### config.mk
export PLATFORM = asap7
export DESIGN_NAME = gfp8_nv_dot_sequencer
export DESIGN_NICKNAME = d
export VERILOG_FILES = /design/src/rtl/gfp8_nv_dot_sequencer.sv
export SDC_FILE = /design/constraint.sdc
export NUM_CORES = 1
export LEC_CHECK = 0
export ABC_AREA = 1
export BUFFER_PORTS_ARGS = -buffer_cell BUFx3_ASAP7_75t_R
export CAP_MARGIN = 20
export CORE_MARGIN = 2
export CORE_UTILIZATION = 55
export CORNER = BC
export DETAILED_ROUTE_END_ITERATION = 8
export GPL_TIMING_DRIVEN = 0
export PLACE_DENSITY = 0.75
export SYNTH_ARGS = -nofsm -noshare
export SYNTH_HDL_FRONTEND = slang
export SYNTH_SLANG_ARGS = --single-unit
export TNS_END_PERCENT = 20
### constraint.sdc
# times in ps, capacitances in fF
create_clock -name i_clk -period 860 [get_ports i_clk]
set_input_delay 43 -clock i_clk [delete_from_list [all_inputs] [get_ports i_clk]]
set_output_delay 43 -clock i_clk [all_outputs]
set_load 1 [all_outputs]
### src/rtl/gfp8_nv_dot_sequencer.sv
// ============================================================================
// Module   : gfp8_nv_dot_sequencer
// Purpose  : Drives one GFP8 native-vector dot engine over a K-loop of NVs.
//            It issues the NV buffer reads, produces the dot-engine latch
//            pulses, and accumulates the returned GFP partials into a single
//            GFP result. The result is delivered over a valid/ready handshake.
// Options  : GFP8_SEQ_SAT_EN - saturating accumulator add plus a sticky
//            o_sat_flag output. When it is undefined, the add wraps.
// Revision : 1.0 - initial release
// ============================================================================
`default_nettype none

module gfp8_nv_dot_sequencer #(
  parameter int ADDR_W      = 9,
  parameter int CNT_W       = 8,
  parameter int RD_LATENCY  = 1,
  parameter int DOT_LATENCY = 5
) (
  input  logic                     i_clk,
  input  logic                     i_reset_n,
  input  logic                     i_cmd_valid,
  output logic                     o_cmd_ready,
  input  logic [ADDR_W-1:0]        i_cmd_base_addr,
  input  logic [CNT_W-1:0]         i_cmd_num_nv,
  input  logic                     i_abort,
  output logic                     o_nv_rd_en,
  output logic [ADDR_W-1:0]        o_nv_rd_addr,
  output logic                     o_dot_input_valid,
  input  logic signed [31:0]       i_dot_mantissa,
  input  logic signed [7:0]        i_dot_exponent,
  output logic                     o_result_valid,
  input  logic                     i_result_ready,
  output logic signed [31:0]       o_result_mantissa,
  output logic signed [7:0]        o_result_exponent,
  output logic                     o_busy
`ifdef GFP8_SEQ_SAT_EN
  ,
  output logic                     o_sat_flag
`endif
);

  typedef enum logic [1:0] {
    S_IDLE   = 2'd0,
    S_ISSUE  = 2'd1,
    S_DRAIN  = 2'd2,
    S_OUTPUT = 2'd3
  } state_t;

  state_t                r_state;
  state_t                w_state_next;
  logic [ADDR_W-1:0]     r_base;
  logic [CNT_W-1:0]      r_num;
  logic [CNT_W-1:0]      r_issue_cnt;
  logic [CNT_W-1:0]      r_ret_cnt;
  logic [CNT_W-1:0]      w_ret_cnt_next;
  logic signed [31:0]    r_acc_m;
  logic signed [7:0]     r_acc_e;
  logic                  r_first;
  logic [DOT_LATENCY-1:0] r_dot_pipe;

  logic                  w_abort;
  logic                  w_cmd_accept;
  logic                  w_rd_en;
  logic                  w_dot_valid;
  logic                  w_ret_valid;

  // Abort only matters once a command is in flight
  assign w_abort      = i_abort && (r_state != S_IDLE);
  assign w_cmd_accept = (r_state == S_IDLE) && i_cmd_valid;
  // Abort gates the read strobe in the same cycle it is raised
  assign w_rd_en      = (r_state == S_ISSUE) && !i_abort;

  assign o_cmd_ready       = (r_state == S_IDLE);
  assign o_busy            = (r_state != S_IDLE);
  assign o_nv_rd_en        = w_rd_en;
  assign o_nv_rd_addr      = (r_state == S_ISSUE) ? (r_base + ADDR_W'(r_issue_cnt)) : '0;
  assign o_dot_input_valid = w_dot_valid;
  assign o_result_valid    = (r_state == S_OUTPUT);
  assign o_result_mantissa = (r_state == S_OUTPUT) ? r_acc_m : '0;
  assign o_result_exponent = (r_state == S_OUTPUT) ? r_acc_e : '0;

  // The read-data delay aligns the latch pulse with the buffer output
  generate
    if (RD_LATENCY == 0) begin : g_rd_pass
      assign w_dot_valid = w_rd_en;
    end else begin : g_rd_pipe
      logic [RD_LATENCY-1:0] r_rd_pipe;
      // Read-strobe delay line; an abort drops every read still in flight
      always_ff @(posedge i_clk or negedge i_reset_n) begin
        if (!i_reset_n)   r_rd_pipe <= '0;
        else if (w_abort) r_rd_pipe <= '0;
        else              r_rd_pipe <= (r_rd_pipe << 1) | RD_LATENCY'(w_rd_en);
      end
      assign w_dot_valid = r_rd_pipe[RD_LATENCY-1];
    end
  endgenerate

  // Dot-engine latency model; the engine has no output valid of its own
  always_ff @(posedge i_clk or negedge i_reset_n) begin
    if (!i_reset_n)   r_dot_pipe <= '0;
    else if (w_abort) r_dot_pipe <= '0;
    else              r_dot_pipe <= (r_dot_pipe << 1) | DOT_LATENCY'(w_dot_valid);
  end

  assign w_ret_valid    = r_dot_pipe[DOT_LATENCY-1] && !w_abort &&
                          ((r_state == S_ISSUE) || (r_state == S_DRAIN));
  assign w_ret_cnt_next = r_ret_cnt + (w_ret_valid ? CNT_W'(1) : CNT_W'(0));

  // Align both operands to the larger exponent (signed compare)
  logic signed [7:0]  w_max_e;
  logic [8:0]         w_sh_acc;
  logic [8:0]         w_sh_in;
  logic signed [31:0] w_acc_shifted;
  logic signed [31:0] w_in_shifted;
  logic [31:0]        w_add_res;
  logic               w_overflow;

  assign w_max_e       = (r_acc_e > i_dot_exponent) ? r_acc_e : i_dot_exponent;
  assign w_sh_acc      = {w_max_e[7], w_max_e} - {r_acc_e[7], r_acc_e};
  assign w_sh_in       = {w_max_e[7], w_max_e} - {i_dot_exponent[7], i_dot_exponent};
  // Shifts past the mantissa width flush to zero, including for negative values
  assign w_acc_shifted = (w_sh_acc > 9'd31) ? 32'sd0 : (r_acc_m >>> w_sh_acc[4:0]);
  assign w_in_shifted  = (w_sh_in > 9'd31) ? 32'sd0 : (i_dot_mantissa >>> w_sh_in[4:0]);

`ifdef GFP8_SEQ_SAT_EN
  logic [32:0] w_sum_ext;
  logic        r_sat;
  assign w_sum_ext  = {w_acc_shifted[31], w_acc_shifted} + {w_in_shifted[31], w_in_shifted};
  assign w_overflow = w_sum_ext[32] ^ w_sum_ext[31];
  assign w_add_res  = !w_overflow ? w_sum_ext[31:0] :
                      (w_sum_ext[32] ? 32'h8000_0000 : 32'h7FFF_FFFF);
  assign o_sat_flag = r_sat;

  // Sticky saturation flag, cleared when a new command is accepted
  always_ff @(posedge i_clk or negedge i_reset_n) begin
    if (!i_reset_n)                             r_sat <= 1'b0;
    else if (w_cmd_accept)                      r_sat <= 1'b0;
    else if (w_ret_valid && !r_first && w_overflow) r_sat <= 1'b1;
  end
`else
  assign w_overflow = 1'b0;
  assign w_add_res  = w_acc_shifted + w_in_shifted;
`endif

  // Command latch, issue/return counters and the GFP accumulator
  always_ff @(posedge i_clk or negedge i_reset_n) begin
    if (!i_reset_n) begin
      r_base      <= '0;
      r_num       <= '0;
      r_issue_cnt <= '0;
      r_ret_cnt   <= '0;
      r_acc_m     <= '0;
      r_acc_e     <= '0;
      r_first     <= 1'b0;
    end else if (w_cmd_accept) begin
      r_base      <= i_cmd_base_addr;
      r_num       <= i_cmd_num_nv;
      r_issue_cnt <= '0;
      r_ret_cnt   <= '0;
      r_acc_m     <= '0;
      r_acc_e     <= '0;
      r_first     <= 1'b1;
    end else begin
      if (w_rd_en) r_issue_cnt <= r_issue_cnt + CNT_W'(1);
      if (w_ret_valid) begin
        r_ret_cnt <= w_ret_cnt_next;
        r_first   <= 1'b0;
        r_acc_m   <= r_first ? i_dot_mantissa : w_add_res;
        r_acc_e   <= r_first ? i_dot_exponent : w_max_e;
      end
    end
  end

  // State register
  always_ff @(posedge i_clk or negedge i_reset_n) begin
    if (!i_reset_n) r_state <= S_IDLE;
    else            r_state <= w_state_next;
  end

  // Next-state logic; abort always wins outside IDLE
  always_comb begin
    w_state_next = r_state;
    case (r_state)
      S_IDLE: begin
        if (i_cmd_valid) w_state_next = (i_cmd_num_nv == '0) ? S_OUTPUT : S_ISSUE;
      end
      S_ISSUE: begin
        if (i_abort)                                 w_state_next = S_IDLE;
        else if (r_issue_cnt == r_num - CNT_W'(1))   w_state_next = S_DRAIN;
      end
      S_DRAIN: begin
        if (i_abort)                       w_state_next = S_IDLE;
        else if (w_ret_cnt_next == r_num)  w_state_next = S_OUTPUT;
      end
      S_OUTPUT: begin
        if (i_result_ready || i_abort) w_state_next = S_IDLE;
      end
      default: w_state_next = S_IDLE;
    endcase
  end

endmodule

`default_nettype wire
==> impl_metrics.ini, run 1 <==
[worst_hold_path]
hold_class = primary input to register

[layout]
num-fill-cells = 2524
insertedDiodeCount = 0
seq_area_um2 = 31.1
layout.nets = 2543
synthToLayoutAreaGrowth_pct = 8.35
drive_gt1_share_pct = 19.1
multi_input_area_um2 = 194

[timing]
slew_headroom_pct = 63.9
finalCriticalPeriod_ps = 677
slew_violations = 0
finalHoldViolCount = 0
fin_ws_ps = 183
finClkSkew_ps = 4.41
fmax_ghz = 1.48
worst_slew_pin_slew_ps = 115
setup_tns_ps = 0
rsz0062_at_grt = false
period_share_pct = 78.8
setup_viol = 0

[grt]
grt_overflow = 0
grt_pass1_vias = 19100
grt_pass1_wl_mm = 10.9
grt_max_degree = 46
grt.total_usage_pct = 13.4

[place]
place_hpwl_mm = 6.29
io_buffers = 114
gp_congestion = 0.666
dp_slack_ps = 204

[worst_setup_path]
startpoint_type = register
cp.arrival_ps = 713
crit_required_ps = 896
crit_type = register to register
timing.critical_path.fanout_max = 10
max_stage_delay_ps = 63
cp-end-kind = register
cp_top_family = buffers and inverters
critPathBufInv = 8
critPathSlowestCell = DFFASRHQNx1

[floorplanning]
die_h_um = 25.3
io_pins = 116
fp.dieW_um = 25.3
initial_core_util_pct = 55.9
dieArea_um2 = 641
std_cell_rows = 78
fp.coreArea_um2 = 447

[power]
p_per_area_nw_per_um2 = 8070
peakVddDrop_mv = 3.77
power_leakage_nw = 163

[clock_tree]
cts_setup_buffers = 0
tritoncts = done
cts-hold-fix-buffers = 1
clk_pin_slew_ps = 22
clock-sinks = 82
cts_root_buffer = BUFx4
numCtsBuffers = 9
clockBufferDepth = 2
htreeDepth = 3
post_cts_resized = 0
clk-insertion-delay-late_ps = 51

[status]
status = completed

[synthesis]
synth_flop_cell = DFFASRHQNx1
synth.distinct_cells = 41
syn_area_um2 = 250
syn_avg_cell_area_um2 = 0.111
async_reset_ff_share_pct = 100
ys_warn_count = 1
synthCells = 2260
ys_seq_area_share_pct = 12.4
ys_ff_latch = 82

[drt]
drc = 0
ant_nets = 0
drt-vias-per-instance = 8.06
first_pass_iters = 4
vias = 21200
drt_iter0_drc = 452
wl_per_cell_um = 2.76
wl_mm = 7.27

[run]
drv_cap = 0
-- path summary, 6_finish.rpt --
path | start | slack, ps | to | depth (start not counted)
worst max register to register | r_acc_e[1] | 183 | r_acc_m[16] | 30
min in group asynchronous | i_reset_n | 5 | r_acc_e[5] | 2
max in group asynchronous | i_reset_n | 779 | r_issue_cnt[4] | 3
worst min-delay path | i_cmd_base_addr[3] | 3 | r_base[3] | 2
worst max-delay path | r_acc_e[1] | 183 | r_acc_m[16] | 30
worst min register to register | r_dot_pipe[0] | 31 | r_dot_pipe[1] | 1
-- layer usage --
layer	share of wire [%]	track usage, %	wire, um
M7	0	0	0
M6	0	0	0
M5	3.6	2.73	262
M4	15	4.93	1070
M3	50	27.8	3610
M2	32	29.2	2330
-- cells in the mapped netlist, drive strengths merged (2+ instances only) --
master | count | area share, %
AOI21 | 433 | 20
NOR3 | 14 | 0.95
XOR2 | 59 | 3.8
AND5 | 2 | 0.093
AND2 | 67 | 2.3
FA | 9 | 0.74
OA21 | 27 | 1.1
AO221 | 3 | 0.18
AO32 | 12 | 0.56
BUF | 118 | 4.4
DFFASRHQN | 82 | 12
AOI211 | 2 | 0.14
OAI21 | 467 | 22
AND3 | 35 | 1.2
AO21 | 67 | 2.3
INV | 305 | 5.4
XNOR2 | 27 | 1.7
OR5 | 2 | 0.093
NAND2 | 231 | 8.4
NOR2 | 246 | 8.9
OR2 | 2 | 0.070
NAND3 | 37 | 2.4
OAI22 | 7 | 0.41
-- power breakdown --
part           internal, mW  switching (mW)
combinational         0.636            1.26
clock                0.0379          0.0576
sequential            0.154          0.0413
total                 0.828            1.36
-- final cells by class --
class                      instances  share of cell area [%]
clock buffer                      10                   0.426
tie                               82                    1.33
tap                              156                    1.68
clock inverter                     6                   0.356
inverter                         305                    4.98
buffer                           118                    4.04
timing repair buffer             120                    3.94
sequential                        82                    11.5
multi-input combinational       1754                    71.8
-- cell families after synthesis --
family | Yosys count | synth area share, %
AOI/OAI and AO/OA | 1021 | 46.9
xor gates and xnor gates | 86 | 5.53
adders and majority gates | 9 | 0.736
buffers and inverters | 423 | 9.77
DFF | 82 | 12.4
other | 1 | 0.0175
and+or+nand+nor | 638 | 24.6
-- sequential cells by signal (all words and copies together), names as in the netlist --
| register | flops |
|---|---|
| r_first | 1 |
| r_issue_cnt | 8 |
| r_num | 8 |
| r_base | 9 |
| r_acc_m | 32 |
| r_ret_cnt | 8 |
| o_dot_input_valid | 1 |
| r_dot_pipe | 5 |
| r_acc_e | 8 |
| r_state | 2 |
-- per-stage QoR --
stage	hold slack [ps]	cell area (um^2)	std cells	total power [mW]	util [%]
2_1_floorplan	26.1	253	2341	1.81	-
4_1_cts	1.43	270	2629	2.17	60.5
5_1_grt	0.276	271	2633	2.25	60.6
6_report	2.55	271	2633	2.18	60.6
3_5_place_dp	33.4	268	2612	2.07	60.0
3_3_place_gp	32.8	268	2611	2.06	59.9
-- placed cells by master (no fill, tap or decap), drive strengths merged, types with 2 or more instances in the layout --
cell type	count
TIEHI	82
FA	9
OA21	27
AOI21	433
AND2	67
XNOR2	27
AO32	12
AND3	35
CKINVDC	2
BUF	248
NOR3	14
OR2	2
NAND3	37
AND5	2
OAI21	467
AO21	67
XOR2	59
NOR2	246
AO221	3
OAI22	7
DFFASRHQN	82
OR5	2
NAND2	231
INV	309
AOI211	2
(Power assumes the default switching activity.)
==> run 2: changes to the inputs <==
==> constraint.sdc (replaced) <==
# times in ps, capacitances in fF
create_clock -name i_clk -period 629 [get_ports i_clk]
set_input_delay 31.45 -clock i_clk [delete_from_list [all_inputs] [get_ports i_clk]]
set_output_delay 31.45 -clock i_clk [all_outputs]
set_load 1 [all_outputs]
==> run 2 against run 1 <==
Against the previous run:
- design area increased by 1.1%
- wire length increased by 0.70%
- first-iteration DRC count increased by 6.2%
- global-route usage increased by 0.078 points
- largest power group unchanged
==> impl_metrics.ini, run 2 (synthesized netlist as in run 1, its figures left out) <==
[status]
status = completed

[clock_tree]
htreeDepth = 3
clk_pin_slew_ps = 21
clk-insertion-delay-late_ps = 52
numCtsBuffers = 9
clockBufferDepth = 2
cts_root_buffer = BUFx4
clock-sinks = 82
tritoncts = done

[place]
io_buffers = 114
place_hpwl_mm = 6.29
placed_area_um2 = 268
gp_congestion = 0.666

[drt]
first_pass_iters = 4
vias = 21600
wl_mm = 7.32
wl_per_cell_um = 2.74
drt_iter0_drc = 480
ant_nets = 0
drc = 0
drt-vias-per-instance = 8.09

[timing]
holdWs_ps = 3.35
finalCriticalPeriod_ps = 615
finClkSkew_ps = 5.37
finalHoldViolCount = 0
period_share_pct = 97.8
setup_viol = 0
slew_headroom_pct = 65.9
worst_slew_pin_slew_ps = 109
fmax_ghz = 1.63
slew_violations = 0
setup_tns_ps = 0

[floorplanning]
dieArea_um2 = 641
die_h_um = 25.3
fp.coreArea_um2 = 447
fp.dieW_um = 25.3
initial_core_util_pct = 55.9
std_cell_rows = 78
io_pins = 116

[layout]
mostFrequentLayoutCells = OAI21x1 (467), AOI21x1 (433), INVx1 (296)
synthToLayoutAreaGrowth_pct = 9.55
layout_commonest_cell = OAI21x1
top_register = r_acc_m
layout.nets = 2577
num-fill-cells = 2500
drive_gt1_share_pct = 20.3
seq_area_um2 = 31.1
insertedDiodeCount = 0
largest_register_ffs = 32
largestRegisters = r_acc_m (32), r_base (9)
multi_input_area_um2 = 194
design_area_um2 = 274

[grt]
grt_pass1_vias = 19300
grt.total_usage_pct = 13.4
grt_max_degree = 46
grt_overflow = 0
grt_pass1_wl_mm = 11.0

[worst_setup_path]
startpoint_type = register
critPathSlowestCell = DFFASRHQNx1
cp-end-kind = register
max_stage_delay_ps = 55
crit_top_cell = OAI21x1
cp.arrival_ps = 651
crit_type = register to register
crit_required_ps = 665
timing.critical_path.fanout_max = 10

[power]
power_leakage_nw = 165
p_per_area_nw_per_um2 = 11000
peakVddDrop_mv = 5.02

[run]
drv_cap = 0

[worst_hold_path]
hold_class = primary input to register
==> run 2: cell type report <==
class	count	share of cell area, %
Clock inverter	6	0.352
Inverter	305	4.93
Clock buffer	10	0.421
Sequential cell	82	11.4
Multi-Input combinational cell	1754	71.1
Buffer	118	4.01
Timing Repair Buffer	154	4.88
Tap cell	156	1.66
Tie cell	82	1.31
==> run 2: power by group <==
| part | switching, mW | total (mW) | internal (mW) |
|---|---|---|---|
| sequential | 0.0559 | 0.267 | 0.211 |
| clock | 0.0787 | 0.131 | 0.0518 |
| combinational | 1.72 | 2.60 | 0.879 |
==> run 2: worst paths after layout <==
kind | startpoint | to | slack [ps] | depth (start not counted)
setup / recovery | r_acc_e[2] | r_acc_m[16] | 14 | 28
hold / removal | i_cmd_base_addr[3] | r_base[3] | 3 | 3
setup reg to reg | r_acc_e[2] | r_acc_m[16] | 14 | 28
hold reg to reg | r_dot_pipe[0] | r_dot_pipe[1] | 31 | 1
max in group asynchronous | i_reset_n | r_acc_m[16] | 550 | 4
min in group asynchronous | i_reset_n | r_acc_e[3] | 10 | 3
==> run 2: layer usage <==
metal / GRT usage [%] / up-vias / routed length [um]
M4: 4.97 / 208 / 1080
M6: 0 / 0 / 3
M3: 28.2 / 1776 / 3650
M5: 2.56 / 6 / 253
M2: 29.3 / 11700 / 2330
M1: - / 7915 / -
M7: 0 / - / 0
==> run 2: repair_timing <==
action                                 CTS  global route
setup buffers                            5             5
gates resized for setup                  2             4
cloned                                   0             0
setup endpoints to repair                6             4
endpoints found under the hold margin   65             5
pin swaps                                2             2
hold buffers                            27             2
==> run 2: worst max-delay path, delay by kind of cell (launching register included) <==
family	cells	cell delay, ps
xor+xnor	1	27
buf+inv	8	180
compound gates	10	168
simple gates	8	120
fa+ha+maj	1	30
flops	1	55
==> run 2: per-stage QoR <==
stage / power [mW] / cells / utilization (%) / setup slack [ps]
3_3_place_gp: 2.81 / 2611 / 59.9 / -23.1
5_1_grt: 3.09 / 2667 / 61.2 / -0.00855
4_1_cts: 2.97 / 2660 / 61.0 / 3.42
6_report: 3.00 / 2667 / 61.2 / 13.8
2_1_floorplan: 2.48 / 2341 / - / 70.5
3_5_place_dp: 2.83 / 2612 / 60.0 / -26.6
==> run 3: changes to the inputs <==
--- a/config.mk
+++ b/config.mk
@@ -5,7 +5,6 @@
 export SDC_FILE = /design/constraint.sdc
 export NUM_CORES = 1
 export LEC_CHECK = 0
-export ABC_AREA = 1
 export BUFFER_PORTS_ARGS = -buffer_cell BUFx3_ASAP7_75t_R
 export CAP_MARGIN = 20
 export CORE_MARGIN = 2
@@ -13,7 +12,7 @@
 export CORNER = BC
 export DETAILED_ROUTE_END_ITERATION = 8
 export GPL_TIMING_DRIVEN = 0
-export PLACE_DENSITY = 0.75
+export PLACE_DENSITY = 0.76
 export SYNTH_ARGS = -nofsm -noshare
 export SYNTH_HDL_FRONTEND = slang
 export SYNTH_SLANG_ARGS = --single-unit
==> run 3 against run 2 <==
Against the previous run:
- cell count decreased by 24%
- sequential share of layout area increased by 2.5 points
- combinational power increased by 26%
- critical endpoint is now r_acc_m[30]
- total power increased by 22%
- critical path type unchanged
- critical path depth decreased by 5
- design area decreased by 18%
- via count decreased by 11%
- utilization increased by 0.90 points
- wire length decreased by 8.3%
- worst setup slack got worse by 1.9 ps
- hold slack got worse by 2.0 ps
- fmax decreased by 0.31%
==> impl_metrics.ini, run 3 <==
[synthesis]
synth_largest_area_cell = DFFASRHQNx1
synth_top_area_share_pct = 15.4
synthCells = 1656
async_reset_ff_share_pct = 100
ys_ff_latch = 82
synth_area_leaders = DFFASRHQNx1 (15%), OA211x2 (7.1%), AND2x2 (6.8%)
synth.most_common_cell = AND2x2
ys_seq_area_share_pct = 15.4
ys_warn_count = 1
syn_area_um2 = 202
syn_avg_cell_area_um2 = 0.122
synthTopCellsByCount = AND2x2 (156), AO21x1 (154), OA211x2 (123), OR3x1 (98), NOR2x1 (89)
synth.distinct_cells = 54
synth_flop_cell = DFFASRHQNx1

[layout]
fin_cells = 2030
num-fill-cells = 1996
drive_gt1_share_pct = 48.0
design_area_um2 = 224
synthToLayoutAreaGrowth_pct = 11.0
insertedDiodeCount = 0
largestRegisters = r_acc_m (32), r_base (9)
top_register = r_acc_m
largest_register_ffs = 32
layout.nets = 1956
layout_commonest_cell = AND2x2
final_util_pct = 62.1
mostFrequentLayoutCells = AND2x2 (156), AO21x1 (154), BUFx3 (146)

[worst_setup_path]
crit_start = r_acc_e[1]
cp.arrival_ps = 654
cp-end-kind = register
critPathBufInv = 4
reg2reg_from = r_acc_e[1]
crit_type = register to register
rrSetupSlack_ps = 12
cp_top_family = compound AO/OA/AOI/OAI gates
max_stage_delay_ps = 52
ff2ff_path_depth = 23
timing.critical_path.fanout_max = 10
crit_required_ps = 666
crit_top_cell = AO21x1
crit_chain = BUFx2 > OA211x2 > OAI22x1 > AOI211x1 > BUFx3 > BUFx3 > AO211x2 > OA21x2 > AO221x1 > AO21x1 > OA211x2 > AND3x1 > FAx1 > INVx1 > MAJx2 > AO21x1 > AO32x1 > AO22x1 > AO221x1 > AO21x1 > XNOR2x1 > AO21x1 > OAI22x1
startpoint_type = register
timing.rr.end = r_acc_m[30]
critPathSlowestCell = DFFASRHQNx1

[timing]
worst_slew_pin_slew_ps = 96.3
fin_ws_ps = 11.9
holdWs_ps = 1.33
finalHoldViolCount = 0
finClkSkew_ps = 4.09
setup_tns_ps = 0
finalCriticalPeriod_ps = 617
period_share_pct = 98.1
slew_headroom_pct = 69.9
setup_viol = 0
rsz0062_at_grt = false
fmax_ghz = 1.62
slew_violations = 0

[clock_tree]
clk-insertion-delay-late_ps = 51
clk_pin_slew_ps = 21
clockBufferDepth = 2
tritoncts = done
numCtsBuffers = 9
clock-sinks = 82
htreeDepth = 3
cts_root_buffer = BUFx4
post_cts_resized = 0

[grt]
grt.total_usage_pct = 14.4
grt_overflow = 0
grt_pass1_wl_mm = 9.62
grt_pass1_vias = 16100
grt_max_degree = 52

[drt]
ant_nets = 0
drt_iter0_drc = 685
drc = 0
vias = 19100
wl_per_cell_um = 3.31
first_pass_iters = 4
wl_mm = 6.71
drt-vias-per-instance = 9.41

[power]
power_leakage_nw = 143
p_per_area_nw_per_um2 = 16400
peakVddDrop_mv = 5.10
p_total_mw = 3.67

[run]
drv_cap = 0

[place]
place_hpwl_mm = 5.52
dp_cells = 1987
io_buffers = 109
dp_slack_ps = -30.3
gp_congestion = 0.697
placed_area_um2 = 219

[floorplanning]
fp.coreArea_um2 = 360
die_h_um = 23.1
fp.dieW_um = 23.1
dieArea_um2 = 536
std_cell_rows = 70
initial_core_util_pct = 56.0
io_pins = 116

[worst_hold_path]
min_path_cells = 2
holdPathEnd = r_acc_e[1]
min-delay-start = i_dot_exponent[1]
hold_class = primary input to register

[status]
status = completed
==> run 3: final cells by class <==
type / count / area (um^2) / share of cell area (%)
Multi-Input combinational cell: 1381 / 157 / 70.2
Sequential cell: 82 / 31.1 / 13.9
Timing Repair Buffer: 137 / 11.9 / 5.32
Buffer: 127 / 10.5 / 4.70
Tap cell: 140 / 4.08 / 1.82
Tie cell: 82 / 3.59 / 1.60
Inverter: 65 / 2.84 / 1.27
Clock inverter: 6 / 1.47 / 0.658
Clock buffer: 10 / 1.15 / 0.515
==> run 3: how the worst max path moves through the flow <==
stage	slack (ps)	depth (start not counted)	end
global route	0.3	23	r_acc_m[30]
finish	12	23	r_acc_m[30]
global placement	-26	22	r_acc_m[30]
CTS	21	23	r_acc_m[30]
floorplan	72	23	r_acc_m[30]
detailed placement	-30	22	r_acc_m[30]
==> run 3: cell families (layout without fill, tap and decap cells) <==
logic type / count (synthesis) / in the layout / share of synthesized area (%)
flip-flops: 82 / 82 / 15.4
XOR/XNOR: 110 / 110 / 8.81
adder cells (fa/ha/maj): 26 / 26 / 2.02
AND/OR/NAND/NOR: 582 / 582 / 26.4
AO/OA/AOI/OAI: 663 / 663 / 40.7
other: 1 / 82 / 0.0217
buffers and inverters: 192 / 345 / 6.63
==> run 3: layer usage <==
layer	GRT usage [%]	vias to the layer above	part of all wire [%]	wire length [um]
M5	3.60	2	4.3	288
M7	0	-	0	0
M2	29.1	10200	29	1920
M1	-	6529	-	-
M4	7.47	272	19	1250
M3	29.7	2105	48	3240
M6	0	0	0.030	2
==> run 3: power by group <==
part | leakage [nW] | internal, mW | total, mW | switching [mW]
sequential | 8.55 | 0.208 | 0.265 | 0.0565
combinational | 134 | 1.53 | 3.27 | 1.74
clock | 1.42 | 0.0535 | 0.138 | 0.0846
==> run 3: what timing repair did <==
action / 4_1_cts / 5_1_grt
setup buffers: 2 / 3
pin swaps: 1 / 1
endpoints found under the hold margin: 46 / 4
hold buffers: 18 / 4
setup endpoints to repair: 13 / 1
cloned: 0 / 0
